===== src/rtl/uart_pkg.sv =====
// ----------------------------------------------------------------------------
// uart_pkg
// Shared UART definitions: default frame/oversampling constants (also used
// by the transmitter) and the receiver FSM state type.
// ----------------------------------------------------------------------------
package uart_pkg;

    localparam int UART_DATA_BITS  = 8;
    localparam int UART_OVERSAMPLE = 16;

    typedef enum logic [1:0] {
        IDLE  = 2'd0,
        START = 2'd1,
        DATA  = 2'd2,
        STOP  = 2'd3
    } uart_rx_state_e;

endpackage


===== src/rtl/uart_rx_if.sv =====
// ----------------------------------------------------------------------------
// uart_rx_if
// Bus-side byte output of the UART receiver.
//   rx_data   : received byte, valid while rx_valid
//   rx_valid  : byte available, held until accepted
//   rx_ready  : consumer accepts rx_data this cycle
//   frame_err : 1-clk pulse, stop bit sampled low
//   overrun   : 1-clk pulse, good frame dropped because previous byte pending
// master = receiver side, slave = consumer side.
// ----------------------------------------------------------------------------
interface uart_rx_if
    import uart_pkg::*;
#(
    parameter int DATA_BITS = UART_DATA_BITS
);
    logic [DATA_BITS-1:0] rx_data;
    logic                 rx_valid;
    logic                 rx_ready;
    logic                 frame_err;
    logic                 overrun;

    modport master (
        output rx_data, rx_valid, frame_err, overrun,
        input  rx_ready
    );

    modport slave (
        input  rx_data, rx_valid, frame_err, overrun,
        output rx_ready
    );
endinterface


===== src/rtl/uart_sync2.sv =====
// ----------------------------------------------------------------------------
// uart_sync2
// Generic 2-flop synchronizer for an asynchronous single-bit input.
//   clk   : destination clock
//   reset : synchronous, active-high; both flops load RST_VAL
//   d     : asynchronous input
//   q     : synchronized output (2 clk latency)
// ----------------------------------------------------------------------------
module uart_sync2 #(
    parameter logic RST_VAL = 1'b1
) (
    input  logic clk,
    input  logic reset,
    input  logic d,
    output logic q
);
    logic meta;

    always_ff @(posedge clk) begin
        if (reset) begin
            meta <= RST_VAL;
            q    <= RST_VAL;
        end else begin
            meta <= d;
            q    <= meta;
        end
    end
endmodule


===== src/rtl/uart_rx.sv =====
// ----------------------------------------------------------------------------
// uart_rx
// 8N1-style UART receiver (LSB first) driven by a OVERSAMPLE x baud tick.
//   clk      : system clock
//   reset    : synchronous, active-high
//   rxclk_en : one-cycle tick at OVERSAMPLE x baud
//   rx       : asynchronous serial line, idle high
//   bus      : byte output (valid/ready) plus frame_err / overrun pulses
// All outputs are registered; rx_ready only feeds flop inputs.
// ----------------------------------------------------------------------------
module uart_rx
    import uart_pkg::*;
#(
    parameter int DATA_BITS  = UART_DATA_BITS,
    parameter int OVERSAMPLE = UART_OVERSAMPLE
) (
    input  logic       clk,
    input  logic       reset,
    input  logic       rxclk_en,
    input  logic       rx,
    uart_rx_if.master  bus
);
    localparam int TW = (OVERSAMPLE > 1) ? $clog2(OVERSAMPLE) : 1;
    localparam int BW = (DATA_BITS  > 1) ? $clog2(DATA_BITS)  : 1;

    // START samples half a bit in; DATA/STOP sample one full bit later,
    // which lands in the middle of every following bit.
    localparam logic [TW-1:0] TICK_MID = TW'(OVERSAMPLE/2 - 1);
    localparam logic [TW-1:0] TICK_END = TW'(OVERSAMPLE - 1);
    localparam logic [BW-1:0] BIT_LAST = BW'(DATA_BITS - 1);

    logic                 rx_s;
    uart_rx_state_e       state;
    logic [TW-1:0]        tick_cnt;
    logic [BW-1:0]        bit_cnt;
    logic [DATA_BITS-1:0] shreg;
    logic [DATA_BITS-1:0] data_q;
    logic                 valid_q;
    logic                 ferr_q;
    logic                 ovr_q;

    uart_sync2 #(.RST_VAL(1'b1)) u_sync (
        .clk   (clk),
        .reset (reset),
        .d     (rx),
        .q     (rx_s)
    );

    always_ff @(posedge clk) begin
        if (reset) begin
            state    <= IDLE;
            tick_cnt <= '0;
            bit_cnt  <= '0;
            shreg    <= '0;
            data_q   <= '0;
            valid_q  <= 1'b0;
            ferr_q   <= 1'b0;
            ovr_q    <= 1'b0;
        end else begin
            ferr_q <= 1'b0;
            ovr_q  <= 1'b0;

            // Handshake drop; a byte loaded below in the same cycle wins.
            if (valid_q && bus.rx_ready)
                valid_q <= 1'b0;

            if (rxclk_en) begin
                case (state)
                    IDLE: begin
                        if (!rx_s) begin
                            state    <= START;
                            tick_cnt <= '0;
                        end
                    end

                    START: begin
                        if (tick_cnt == TICK_MID) begin
                            tick_cnt <= '0;
                            bit_cnt  <= '0;
                            // line back high at mid start bit: glitch, drop it
                            state    <= rx_s ? IDLE : DATA;
                        end else begin
                            tick_cnt <= tick_cnt + 1'b1;
                        end
                    end

                    DATA: begin
                        if (tick_cnt == TICK_END) begin
                            tick_cnt <= '0;
                            shreg    <= {rx_s, shreg[DATA_BITS-1:1]};
                            if (bit_cnt == BIT_LAST)
                                state <= STOP;
                            else
                                bit_cnt <= bit_cnt + 1'b1;
                        end else begin
                            tick_cnt <= tick_cnt + 1'b1;
                        end
                    end

                    STOP: begin
                        if (tick_cnt == TICK_END) begin
                            // back to IDLE mid stop bit so a following
                            // start edge is caught without a gap
                            tick_cnt <= '0;
                            state    <= IDLE;
                            if (rx_s) begin
                                if (!valid_q || bus.rx_ready) begin
                                    data_q  <= shreg;
                                    valid_q <= 1'b1;
                                end else begin
                                    ovr_q <= 1'b1;
                                end
                            end else begin
                                ferr_q <= 1'b1;
                            end
                        end else begin
                            tick_cnt <= tick_cnt + 1'b1;
                        end
                    end

                    default: state <= IDLE;
                endcase
            end
        end
    end

    assign bus.rx_data   = data_q;
    assign bus.rx_valid  = valid_q;
    assign bus.frame_err = ferr_q;
    assign bus.overrun   = ovr_q;

endmodule

===== src/flat_wrapper.sv =====
// flat-port wrapper written by rule: the top's interface ports become plain ports
module uart_rx_flat import uart_pkg::*;
#(
    parameter int DATA_BITS  = UART_DATA_BITS,
    parameter int OVERSAMPLE = UART_OVERSAMPLE
)
  (clk, reset, rxclk_en, rx, bus_rx_data, bus_rx_valid, bus_frame_err, bus_overrun, bus_rx_ready);
  uart_rx_if #(.DATA_BITS(DATA_BITS)) bus_i ();
  input  logic clk;
  input  logic reset;
  input  logic rxclk_en;
  input  logic rx;
  output wire logic [$bits(bus_i.rx_data)-1:0] bus_rx_data;
  output wire logic [$bits(bus_i.rx_valid)-1:0] bus_rx_valid;
  output wire logic [$bits(bus_i.frame_err)-1:0] bus_frame_err;
  output wire logic [$bits(bus_i.overrun)-1:0] bus_overrun;
  input wire logic [$bits(bus_i.rx_ready)-1:0] bus_rx_ready;
  assign bus_rx_data = bus_i.rx_data;
  assign bus_rx_valid = bus_i.rx_valid;
  assign bus_frame_err = bus_i.frame_err;
  assign bus_overrun = bus_i.overrun;
  assign bus_i.rx_ready = bus_rx_ready;
  uart_rx #(.DATA_BITS(DATA_BITS), .OVERSAMPLE(OVERSAMPLE)) u_core (.clk(clk), .reset(reset), .rxclk_en(rxclk_en), .rx(rx), .bus(bus_i));
endmodule

===== config.mk =====
export PLATFORM = asap7
export DESIGN_NAME = uart_rx_flat
export DESIGN_NICKNAME = d
export VERILOG_FILES = /design/src/rtl/uart_pkg.sv /design/src/rtl/uart_rx_if.sv /design/src/rtl/uart_sync2.sv /design/src/rtl/uart_rx.sv /design/src/flat_wrapper.sv
export SDC_FILE = /design/constraint.sdc
export NUM_CORES = 1
export LEC_CHECK = 0
export ABC_AREA = 1
export BUFFER_PORTS_ARGS = -buffer_cell BUFx4_ASAP7_75t_R
export CAP_MARGIN = 20
export CORE_AREA = 1.2 1.2 9.3 9.5
export CORNER = WC
export DETAILED_ROUTE_END_ITERATION = 16
export DIE_AREA = 0 0 10.5 10.7
export GPL_TIMING_DRIVEN = 0
export MAX_ROUTING_LAYER = M5
export PLACE_DENSITY = 0.7
export SLEW_MARGIN = 30
export SYNTH_ARGS = -nofsm -noshare
export SYNTH_HDL_FRONTEND = slang
export SYNTH_SLANG_ARGS = --single-unit

===== constraint.sdc =====
# times in ps, capacitances in fF
create_clock -name clk -period 315 [get_ports clk]
set_clock_uncertainty 10 [all_clocks]
set_input_delay 0 -clock clk [delete_from_list [all_inputs] [get_ports clk]]
set_output_delay 0 -clock clk [all_outputs]
set_load 2 [all_outputs]

===== asap7_excerpts/config.mk =====
# Excerpt of asap7/config.mk
# A value set with ?= is a default, which the design's own settings replace.
export DONT_USE_CELLS          = *x1p*_ASAP7* *xp*_ASAP7*
export DONT_USE_CELLS          += SDF* ICG*
export PLACE_DENSITY ?= 0.60
export MIN_ROUTING_LAYER       ?= M2
export MIN_CLK_ROUTING_LAYER   ?= M4
export MAX_ROUTING_LAYER       ?= M7

===== asap7_excerpts/tech.lef =====
# Excerpt of asap7/lef/asap7_tech_1x_201209.lef
LAYER M2
  TYPE ROUTING ;
  DIRECTION HORIZONTAL ;
  WIDTH 0.018 ;
  PITCH 0.045 0.036 ;
END M2
LAYER M3
  TYPE ROUTING ;
  DIRECTION VERTICAL ;
  PITCH 0.036 ;
  WIDTH 0.018 ;
END M3
LAYER M4
  TYPE ROUTING ;
  DIRECTION HORIZONTAL ;
  PITCH 0.048 ;
  WIDTH 0.024 ;
END M4
LAYER M5
  TYPE ROUTING ;
  DIRECTION VERTICAL ;
  PITCH 0.048 ;
  WIDTH 0.024 ;
END M5
LAYER M6
  TYPE ROUTING ;
  DIRECTION HORIZONTAL ;
  PITCH 0.064 ;
  WIDTH 0.032 ;
END M6
LAYER M7
  TYPE ROUTING ;
  DIRECTION VERTICAL ;
  PITCH 0.064 ;
  WIDTH 0.032 ;
  TYPE ROUTING ;
  DIRECTION VERTICAL ;
END M7
# Excerpt of asap7/lef/asap7sc7p5t_28_R_1x_220121a.lef
SITE asap7sc7p5t
  CLASS CORE ;
  SIZE 0.054 BY 0.270 ;
END asap7sc7p5t

===== asap7_excerpts/setRC.tcl =====
# Excerpt of asap7/setRC.tcl
# Resistance in kohm and capacitance in fF, per um of wire. Final timing uses extracted values instead.
set_layer_rc -layer M2 -resistance 4.62311E-02 -capacitance 1.84542E-01
set_layer_rc -layer M3 -resistance 3.63251E-02 -capacitance 1.53955E-01
set_layer_rc -layer M4 -resistance 2.03083E-02 -capacitance 1.89434E-01
set_layer_rc -layer M5 -resistance 1.93005E-02 -capacitance 1.71593E-01
set_layer_rc -layer M6 -resistance 1.18619E-02 -capacitance 1.76146E-01
set_layer_rc -layer M7 -resistance 1.25311E-02 -capacitance 1.47030E-01
set_wire_rc -signal -resistance 3.23151E-02 -capacitance 1.73323E-01
set_wire_rc -clock -resistance 5.13971E-02 -capacitance 1.44549E-01

===== asap7_excerpts/cells.lib =====
/* Excerpt of the cell library that the flow read, with its values unchanged. It holds, for a
   selection of cell families, the type with the most total area after synthesis. Some cells of the
   worst setup path after synthesis are included. Delay tables are given for some arcs of that path,
   cut to the rows and columns near its slews and loads. Units and nominal conditions, the same in
   each file, are given once. Other cells, attributes and tables are omitted. */
/* asap7/lib/NLDM/asap7sc7p5t_AO_RVT_SS_nldm_211120.lib.gz */
library (asap7sc7p5t_AO_RVT_SS_nldm_211120) {
  delay_model : table_lookup;
  capacitive_load_unit (1,ff);
  leakage_power_unit : "1pW";
  time_unit : "1ps";
  voltage_unit : "1V";
  input_threshold_pct_fall : 50;
  input_threshold_pct_rise : 50;
  nom_temperature : 100;
  nom_voltage : 0.63;
  output_threshold_pct_fall : 50;
  output_threshold_pct_rise : 50;
  slew_lower_threshold_pct_fall : 10;
  slew_lower_threshold_pct_rise : 10;
  slew_upper_threshold_pct_fall : 90;
  slew_upper_threshold_pct_rise : 90;
  operating_conditions (PVT_0P63V_100C) {
    process : 1;
    temperature : 100;
    voltage : 0.63;
  }
  lu_table_template (delay_template_7x7_x1) {
    variable_1 : input_net_transition;
    variable_2 : total_output_net_capacitance;
  }
  cell (AO21x1_ASAP7_75t_R) {
    area : 0.08748;
    pin (Y) {
      direction : output;
      function : "(A1 * A2) + (B)";
      timing () {
        related_pin : "A1";
        timing_sense : positive_unate;
        timing_type : combinational;
        cell_fall (delay_template_7x7_x1) {
          index_1 ("40, 80, 160");
          index_2 ("0.72, 1.44");
          values ( \
            "39.9389, 44.5827", \
            "48.8057, 53.6596", \
            "60.6474, 65.8104" \
          );
        }
      }
    }
    pin (A1) {
      direction : input;
      capacitance : 0.514506;
    }
    pin (A2) {
      direction : input;
      capacitance : 0.528252;
    }
    pin (B) {
      direction : input;
      capacitance : 0.529141;
    }
  }
  cell (AOI21x1_ASAP7_75t_R) {
    area : 0.11664;
    leakage_power () {
      value : 1808.77;
    }
    pin (Y) {
      direction : output;
      function : "(!A1 * !B) + (!A2 * !B)";
      timing () {
        related_pin : "A2";
        timing_sense : negative_unate;
        timing_type : combinational;
        cell_rise (delay_template_7x7_x1) {
          index_1 ("5, 10, 20, 40, 80, 160");
          index_2 ("0.36, 0.72, 1.44, 2.88");
          values ( \
            "12.5109, 14.838, 19.4455, 28.5967", \
            "13.9075, 16.2542, 20.8773, 30.0598", \
            "16.424, 18.8221, 23.4439, 32.6812", \
            "19.9613, 22.8421, 28.1972, 37.7186", \
            "24.6821, 28.2825, 34.9589, 46.445", \
            "30.551, 35.4307, 43.721, 58.2718" \
          );
        }
      }
    }
    pin (A1) {
      direction : input;
      capacitance : 1.02945;
    }
    pin (A2) {
      direction : input;
      capacitance : 0.885352;
    }
    pin (B) {
      direction : input;
      capacitance : 1.06635;
    }
  }
}
/* asap7/lib/NLDM/asap7sc7p5t_INVBUF_RVT_SS_nldm_220122.lib.gz */
library (asap7sc7p5t_INVBUF_RVT_SS_nldm_211120) {
  cell (INVx1_ASAP7_75t_R) {
    area : 0.04374;
    leakage_power () {
      value : 707.158;
    }
    pin (Y) {
      direction : output;
      function : "!A";
    }
    pin (A) {
      direction : input;
      capacitance : 0.578766;
    }
  }
}
/* asap7/lib/NLDM/asap7sc7p5t_OA_RVT_SS_nldm_211120.lib.gz */
library (asap7sc7p5t_OA_RVT_SS_nldm_211120) {
  cell (OAI21x1_ASAP7_75t_R) {
    area : 0.11664;
    leakage_power () {
      value : 1909.21;
    }
    pin (Y) {
      direction : output;
      function : "(!A1 * !A2) + (!B)";
    }
    pin (A1) {
      direction : input;
      capacitance : 1.02824;
    }
    pin (A2) {
      direction : input;
      capacitance : 0.874367;
    }
    pin (B) {
      direction : input;
      capacitance : 1.16756;
    }
  }
}
/* asap7/lib/NLDM/asap7sc7p5t_SEQ_RVT_SS_nldm_220123.lib */
library (asap7sc7p5t_SEQ_RVT_SS_nldm_220123) {
  lu_table_template (delay_template_7x7) {
    variable_1 : input_net_transition;
    variable_2 : total_output_net_capacitance;
  }
  cell (DFFHQNx1_ASAP7_75t_R) {
    area : 0.2916;
    leakage_power () {
      value : 3148.24;
    }
    pin (QN) {
      direction : output;
      function : "IQN";
      timing () {
        related_pin : "CLK";
        timing_sense : non_unate;
        timing_type : rising_edge;
        cell_rise (delay_template_7x7) {
          index_1 ("5, 10");
          index_2 ("1.44, 2.88, 5.76");
          values ( \
            "76.5347, 89.0468, 110.158", \
            "78.3365, 90.8545, 111.962" \
          );
        }
      }
    }
    pin (CLK) {
      direction : input;
      capacitance : 0.446638;
    }
    pin (D) {
      direction : input;
      capacitance : 0.524726;
    }
    ff (IQN,IQNN) {
      clocked_on : "CLK";
      next_state : "!D";
    }
  }
}
/* asap7/lib/NLDM/asap7sc7p5t_SIMPLE_RVT_SS_nldm_211120.lib.gz */
library (asap7sc7p5t_SIMPLE_RVT_SS_nldm_211120) {
  lu_table_template (delay_template_7x7_x1) {
    variable_1 : input_net_transition;
    variable_2 : total_output_net_capacitance;
  }
  cell (NAND3x1_ASAP7_75t_R) {
    area : 0.16038;
    leakage_power () {
      value : 1108.92;
    }
    pin (Y) {
      direction : output;
      function : "(!A) + (!B) + (!C)";
    }
    pin (A) {
      direction : input;
      capacitance : 1.2053;
    }
    pin (B) {
      direction : input;
      capacitance : 1.17111;
    }
    pin (C) {
      direction : input;
      capacitance : 1.11928;
    }
  }
  cell (NOR2x2_ASAP7_75t_R) {
    area : 0.1458;
    pin (Y) {
      direction : output;
      function : "(!A * !B)";
      timing () {
        related_pin : "B";
        timing_sense : negative_unate;
        timing_type : combinational;
        cell_fall (delay_template_7x7_x1) {
          index_1 ("40, 80");
          index_2 ("5.76, 11.52, 23.04");
          values ( \
            "34.0992, 48.1849, 76.2921", \
            "46.5631, 63.4651, 91.5749" \
          );
        }
      }
    }
    pin (A) {
      direction : input;
      capacitance : 1.81013;
    }
    pin (B) {
      direction : input;
      capacitance : 1.92722;
    }
  }
  cell (NOR3x2_ASAP7_75t_R) {
    area : 0.2916;
    pin (Y) {
      direction : output;
      function : "(!A * !B * !C)";
      timing () {
        related_pin : "B";
        timing_sense : negative_unate;
        timing_type : combinational;
        cell_fall (delay_template_7x7_x1) {
          index_1 ("80, 160, 320");
          index_2 ("5.76, 11.52");
          values ( \
            "52.1988, 68.0783", \
            "72.1211, 93.9449", \
            "101.836, 131.595" \
          );
        }
      }
    }
    pin (A) {
      direction : input;
      capacitance : 2.50344;
    }
    pin (B) {
      direction : input;
      capacitance : 2.43679;
    }
    pin (C) {
      direction : input;
      capacitance : 2.24021;
    }
  }
}

---- After elaboration in Yosys (flattened, before gate mapping) ----
Index checks and enable logic that the tools add are counted.
operators by class
  $add $sub $neg .......................... 2
  equality and inequality tests ........... 12
  multiplexer cells ....................... 23
  bitwise operators ....................... 4
  reductions and logical operators ........ 13
operators by type and width
  operator                                                               count
  2-bit two-way mux                                                      6
  4-bit two-way mux                                                      3
  4-bit one-hot mux with 3 select lines                                  1
  5-bit AND reduction                                                    2
  3-bit two-way mux                                                      3
  1-bit two-way mux                                                      8
  2-bit by 1-bit != test with 1-bit output, second input constant        4
  2-bit one-hot mux with 4 select lines                                  1
  3-bit one-hot mux with 2 select lines                                  1
  6-bit AND reduction                                                    1
  5-bit OR reduction                                                     1
  4-bit by 1-bit adder with 4-bit output, second input constant          1
  2-bit equality test, second input constant                             2
  4-bit by 3-bit equality test with 1-bit output, second input constant  1
  4-bit equality test, second input constant                             1
  2-bit != test, second input constant                                   2
  1-bit inverter                                                         4
  4-bit OR reduction                                                     1
  3-bit by 1-bit adder with 3-bit output, second input constant          1
  3-bit equality test, second input constant                             1
  3-bit AND reduction                                                    1
  2-bit by 1-bit equality test with 1-bit output, second input constant  1
  2-bit zero test                                                        1
  2-bit AND reduction                                                    1
  other kinds (5)                                                        5
word-level totals
  flip-flop bits (word level) ............. 30
  input port bits ......................... 5
  word-level logic and storage cells ...... 64

---- Longest topological paths before layout ----
  depth after elaboration ................. 7
  gate-level depth with buffers ........... 8
  mapped depth without buffers ............ 7

---- Cells and area by module ----
Synthesis repeated with hierarchy kept, for this count alone.
second synthesis, totals
  cells, all modules ...................... 194
  area total of the unflattened synthesis .. 25.267 µm²
modules (own cells, without submodules)
  module      instances  cells each  area an instance (µm²)  seq. area each (µm²)
  uart_rx     1          187         24.247                  8.165
  uart_sync2  1          7           1.021                   0.583

---- Worst setup path before layout ----
Ideal clock, no wire load.
  path kind ............................... reg2reg
  start point ............................. register u_core.tick_cnt[1]
  end point ............................... register u_core.bit_cnt[0]
  library setup time ...................... 29.9 ps
  arrival ................................. 300.9 ps
  required time ........................... 275.1 ps
  path slack .............................. -25.8 ps
  cell stages (with the launch flop) ...... 6
  clock period less this slack ............ 340.8 ps
  cells stage by stage .................... DFFHQNx1 NOR3x2 AOI21x1 NOR2x2 AO21x1 AOI21x1
on the way
  word-level cells in the longest chain between the ends .. 3
ends and longest elaborated chain
  item                                                                                   RTL line                      source
  start: declaration                                                                     uart_rx.sv:34                 logic [TW-1:0] tick_cnt;
  start signal: assignment                                                               uart_rx.sv:83                 tick_cnt <= tick_cnt + 1'b1;
  start signal: assignment                                                               uart_rx.sv:96                 tick_cnt <= tick_cnt + 1'b1;
  start signal: assignment                                                               uart_rx.sv:117                tick_cnt <= tick_cnt + 1'b1;
  4-bit equality test or 4-bit by 3-bit equality test with 1-bit output (tied branches)  uart_rx.sv:88, uart_rx.sv:77
  2-bit by 1-bit != test with 1-bit output (no line)                                     --
  5-bit AND reduction (no line) (*)                                                      --
  end signal: assignment                                                                 uart_rx.sv:94                 bit_cnt <= bit_cnt + 1'b1;
  end: declaration                                                                       uart_rx.sv:35                 logic [BW-1:0] bit_cnt;
Every way passes the cells marked *; elsewhere a longest branch is shown, timed or not.
A chain may end at the register's enable or synchronous reset.

---- Final worst setup path ----
  start point ............................. register u_core.state[1]
  end point ............................... register u_core.state[0]
on the way
  word-level cells in the longest chain between the ends .. 3
ends and longest elaborated chain
  item                                                                                 RTL line       source
  start: declaration                                                                   uart_rx.sv:33  uart_rx_state_e state;
  start signal: assignment                                                             uart_rx.sv:81  state <= rx_s ? IDLE : DATA;
  2-bit equality test (tied with other cells)                                          uart_rx.sv:68  case (state)
  2-bit by 1-bit != test with 1-bit output (no line) or 2-bit != test (tied branches)  --
  6-bit AND reduction (no line)                                                        --
Parallel ways exist; a longest one is shown, timed or not.

---- The excerpt's cells in the synthesized netlist ----
cells by type
  cell                           count  area of all instances (µm²)
  DFFHQNx1                       30     8.748
  AOI21x1                        28     3.266
  NAND3x1                        13     2.085
  OAI21x1                        15     1.750
  INVx1                          29     1.268
  NOR2x2                         3      0.437
  NOR3x2                         1      0.292
  AO21x1                         3      0.262
  types not in the excerpt (24)  68     7.450
  all cells                      190    25.559

---- Worst setup path after synthesis, arc by arc ----
Ideal clock, no wire load.
launch
  path kind ............................... reg2reg
  clock arrival at the launching flip-flop .. 0.0 ps
arc by arc
  cell      arc        edge in and out  input transition (ps)  fanout  load capacitance (fF)  arc delay (ps)  arrival at the output (ps)
  DFFHQNx1  CLK to QN  rise to rise     0.0                    4       5.11                   103.6           103.6
  NOR3x2    B to Y     rise to fall     88.5                   7       6.64                   56.9            160.5
  AOI21x1   A2 to Y    fall to rise     58.8                   1       1.93                   34.9            195.4
  NOR2x2    B to Y     rise to fall     45.7                   9       8.97                   43.9            239.3
  AO21x1    A1 to Y    fall to fall     56.2                   1       0.88                   44.6            283.9
  AOI21x1   A2 to Y    fall to rise     18.0                   1       0.52                   17.0            300.9
at the end point
  arrival ................................. 300.9 ps
  required time ........................... 275.1 ps
  path slack .............................. -25.8 ps

==> impl_summary.txt <==
----------------------------------------------------
[Status]
  Status ... finished, violations left
  Violated checks ... negative setup slack

[STA]
  Period minus WS final ... 347 ps
  Final worst slack ... -31.6 ps
  Transition time of the tightest slew-check pin ... 98.3 ps
  Setup repair after global routing missed its margin ... yes
  Max transition margin ... 69.3%
  Number of endpoints with negative hold slack in the final report ... 0
  Max-slew violations ... 0
  Share of the clock period used by the worst path after layout ... 110%
  Final worst hold slack ... 5.76 ps
  Final setup violation count ... 26
  Fmax achieved ... 2880 MHz

[Pwr]
  Clock share of power ... 31.5%
  Worst ir drop on vdd ... 1350 uV
  Switching power summed over all nets ... 40.0 uW
  Sequential power share ... 58.0%
  Leakage component of the power ... 435 nW
  Sw Share ... 25.9%
  Comb pwr share ... 10.6%
  PwrDens ... 4840 mW/mm^2
  Internal power consumption ... 114 uW

[Layout]
  Final #Nets ... 245
  Fraction of final layout cells with drive strength greater than 1 ... 38.8%
  Utilization of the core after routing ... 48.8%
  Area Growth Syn to Fin ... 24.5%
  Antenna Cells ... 0
  Area of all placed cells without fillers ... 31.8 sq um

[Routing]
  Routed wire per std cell ... 1.33 microns
  Number of vias per cell ... 5.36
  Antenna Nets Post-Route ... 0
  Vias ... 1609
  Number of remaining DRC errors ... 0
  Detailed-route wire length ... 398 microns
  Drt initial violations ... 35
  DR pass1 iterations ... 3

[CTS]
  Clock tree from TritonCTS ... built
  Clock insertion delay at the later pin of the skew report ... 75 ps
  CTS Buf Count ... 5
  Number of buffers on the longest clock path ... 2
  CTS clk-pin slew, worst paths ... 47 ps
  H-tree depth ... 2
  Number of sinks handled by clock tree synthesis ... 30
  CTS root buffer ... BUFx2

[Floorplanning]
  Core Rows ... 30
  Horizontal extent of the die ... 10.5 microns
  Boundary pin count ... 16
  Die height ... 10.7 microns
  Placeable core region ... 65.2 sq um
  Total Die Area ... 112 sq um
  Effective utilization at floorplan ... 39.2%

[Setup path]
  Data required, critical path ... 356 ps
  CP peak stage delay ... 88 ps
  Setup CP Type ... register to register
  Kind of launch point of the worst setup path ... register
  Largest fanout of any net on the critical path ... 6
  R2r startpoint ... u_core.state[1]
  Library cell appearing most often on the critical path ... AOI21x1
  Family of cells with the greatest summed delay on the critical path ... simple AND/OR/NAND/NOR gates
  Worst setup EP type ... register
  Max stage delay cell, worst path ... DFFHQNx1
  Crit path arrival time ... 388 ps
  Critical-path cell list ... BUFx12, AND2x4, AOI21x1, NAND2x1, NOR2x1, NAND3x1, AOI21x1
  Critical Path Start ... u_core.state[1]
  Number of buffer and inverter instances along the worst setup path ... 1

[Global route]
  Total overflow reported by the global router ... 0
  Total routing usage reported by global routing ... 6.23%
  Global-route wire length before repair ... 705 microns
  Via count of the first global-routing pass ... 1556
  Largest net degree at the start of global routing ... 11

[Min path]
  Hold Crit Start ... reset
  Class of the tightest hold or removal check ... primary input to register

[Logic synthesis]
  Number of storage elements in the synthesis netlist ... 30
  Post-synthesis share of cell area spent on and, or, nand and nor gates ... 29.5%
  Adder and majority cell fraction of the synthesized area ... 0%
  Most used standard cells in the synthesized netlist ... DFFHQNx1, INVx1, AOI21x1
  XOR/XNOR share of the synthesized area ... 0.627%
  Number of standard cells after synthesis ... 190
  Most common cell in the netlist ... DFFHQNx1
  YS warnings ... 1
  Unique masters post-synth ... 32
  Synth top area cells ... DFFHQNx1, AOI21x1, NAND3x1
  Async set-or-reset flop fraction in the synthesized netlist ... 0%
  Post-Synthesis Net Count ... 195
  Complex-gate fraction of the synthesized area ... 23.0%
  Post-synth top flop ... DFFHQNx1
  Part of the Yosys area used for sequential elements ... 34.2%
  Mean instance size in the synthesized netlist ... 0.135 sq um
  Area of the mapped netlist ... 25.6 sq um
  Top-area cell type share of the netlist area ... 34.2%
  Largest family of logic cells by synthesized area ... simple AND/OR/NAND/NOR gates
  Biggest area consumer among synthesized cells ... DFFHQNx1

[Place]
  Number of port buffers ... 14
  Detail Placement HPWL ... 277 microns
  Placement Setup Slack ... -45.2 ps
  Cell area after placement ... 28.7 sq um
  Final weighted congestion of routability-driven global placement ... 0.579

[Run]
  Max Cap Violations ... 0

----------------------------------------------------
## placed cells by master, fill, tap and decap left out
master    instances
BUFx2            32
OA211x2           1
OA21x2            3
INVx3             3
BUFx4f            1
AND4x1            2
XNOR2x2           1
INVx1            28
NAND2x2          11
NAND3x1          13
OR2x2             1
NOR2x1            8
OR3x1             1
NAND2x1          15
BUFx12            2
INVx2             3
AND2x4            1
BUFx3             6
AND3x4            1
AOI21x1          28
NAND3x2           1
AND3x1            1
NOR3x2            1
NOR2x2            4
AO21x1            3
BUFx6f            3
AOI211x1          1
OAI21x1          15
INVx6             1
BUFx4            14
INVx8             1
AND5x1            2
AND2x2            2
DFFHQNx1         30
## area by class of cell
class	count	area, sq um
Buffer	9	1.21
Clock buffer	6	0.481
Clock inverter	1	0.0729
Fill cell	338	33.4
Inverter	35	1.81
Multi-Input combinational cell	116	14.1
Sequential cell	30	8.75
Tap cell	60	1.75
Timing Repair Buffer	43	3.62
## worst min-delay path, delay by kind of cell
| kind | cells | cell delay, ps |
|---|---|---|
| buf+inv | 4 | 104 |
| compound gates | 1 | 13 |
## stage by stage
step	instances	power, mW	setup TNS (ps)
floorplan	190	0.104	-470
global placement	264	0.106	-949
detailed placement	264	0.106	-934
CTS	299	0.155	-539
global route	300	0.159	-804
finish	300	0.154	-514
## kinds of logic (layout without fill, tap and decap cells)
kind of cell           Yosys count  in the layout
XOR/XNOR                         1              1
AND/OR/NAND/NOR                 63             64
buffers and inverters           45             94
flip-flops                      30             30
AO/OA/AOI/OAI                   51             51
## routing by layer
layer / GRT usage [%] / vias up / wire [microns]
M5: 2.20 / 0 / 16
M6: - / 0 / 0
M2: 10.3 / 855 / 167
M7: - / - / 0
M3: 9.55 / 40 / 198
M4: 1.22 / 11 / 16
M1: - / 703 / -
## flip-flops by register name, summed over array words and instances, names as in the netlist
name and count:
u_core.shreg 8, u_core.tick_cnt 4, u_core.u_sync.q 1, u_core.bit_cnt 3, u_core.u_sync.meta 1, u_core.bus.rx_data 8, u_core.bus.frame_err 1, u_core.state 2
u_core.bus.rx_valid 1, u_core.bus.overrun 1
## power groups by stage
stage          combinational [mW]  sequential, mW  clock (mW)
2_1_floorplan              0.0107          0.0933           0
3_3_place_gp               0.0128          0.0934           0
3_5_place_dp               0.0129          0.0934           0
4_1_cts                    0.0162          0.0893      0.0493
5_1_grt                    0.0171          0.0893      0.0527
6_report                   0.0163          0.0893      0.0485
## path summary, 6_finish.rpt
path                      endpoint  slack, ps  cells past startpoint
max                u_core.state[0]        -32                      7
min          u_core.bus.rx_data[3]          6                      5
max reg2reg        u_core.state[0]        -32                      7
min reg2reg        u_core.u_sync.q         58                      1
## repair_timing
action                                  4_1_cts  5_1_grt
endpoints found under the hold margin        25        0
cloned                                        2        0
resized for setup                            15        2
hold buffers                                  8        0
endpoints found under the setup margin       25       28
pin swaps                                    23       23
setup buffers                                19        1
Power figures use the tool's default switching activity.
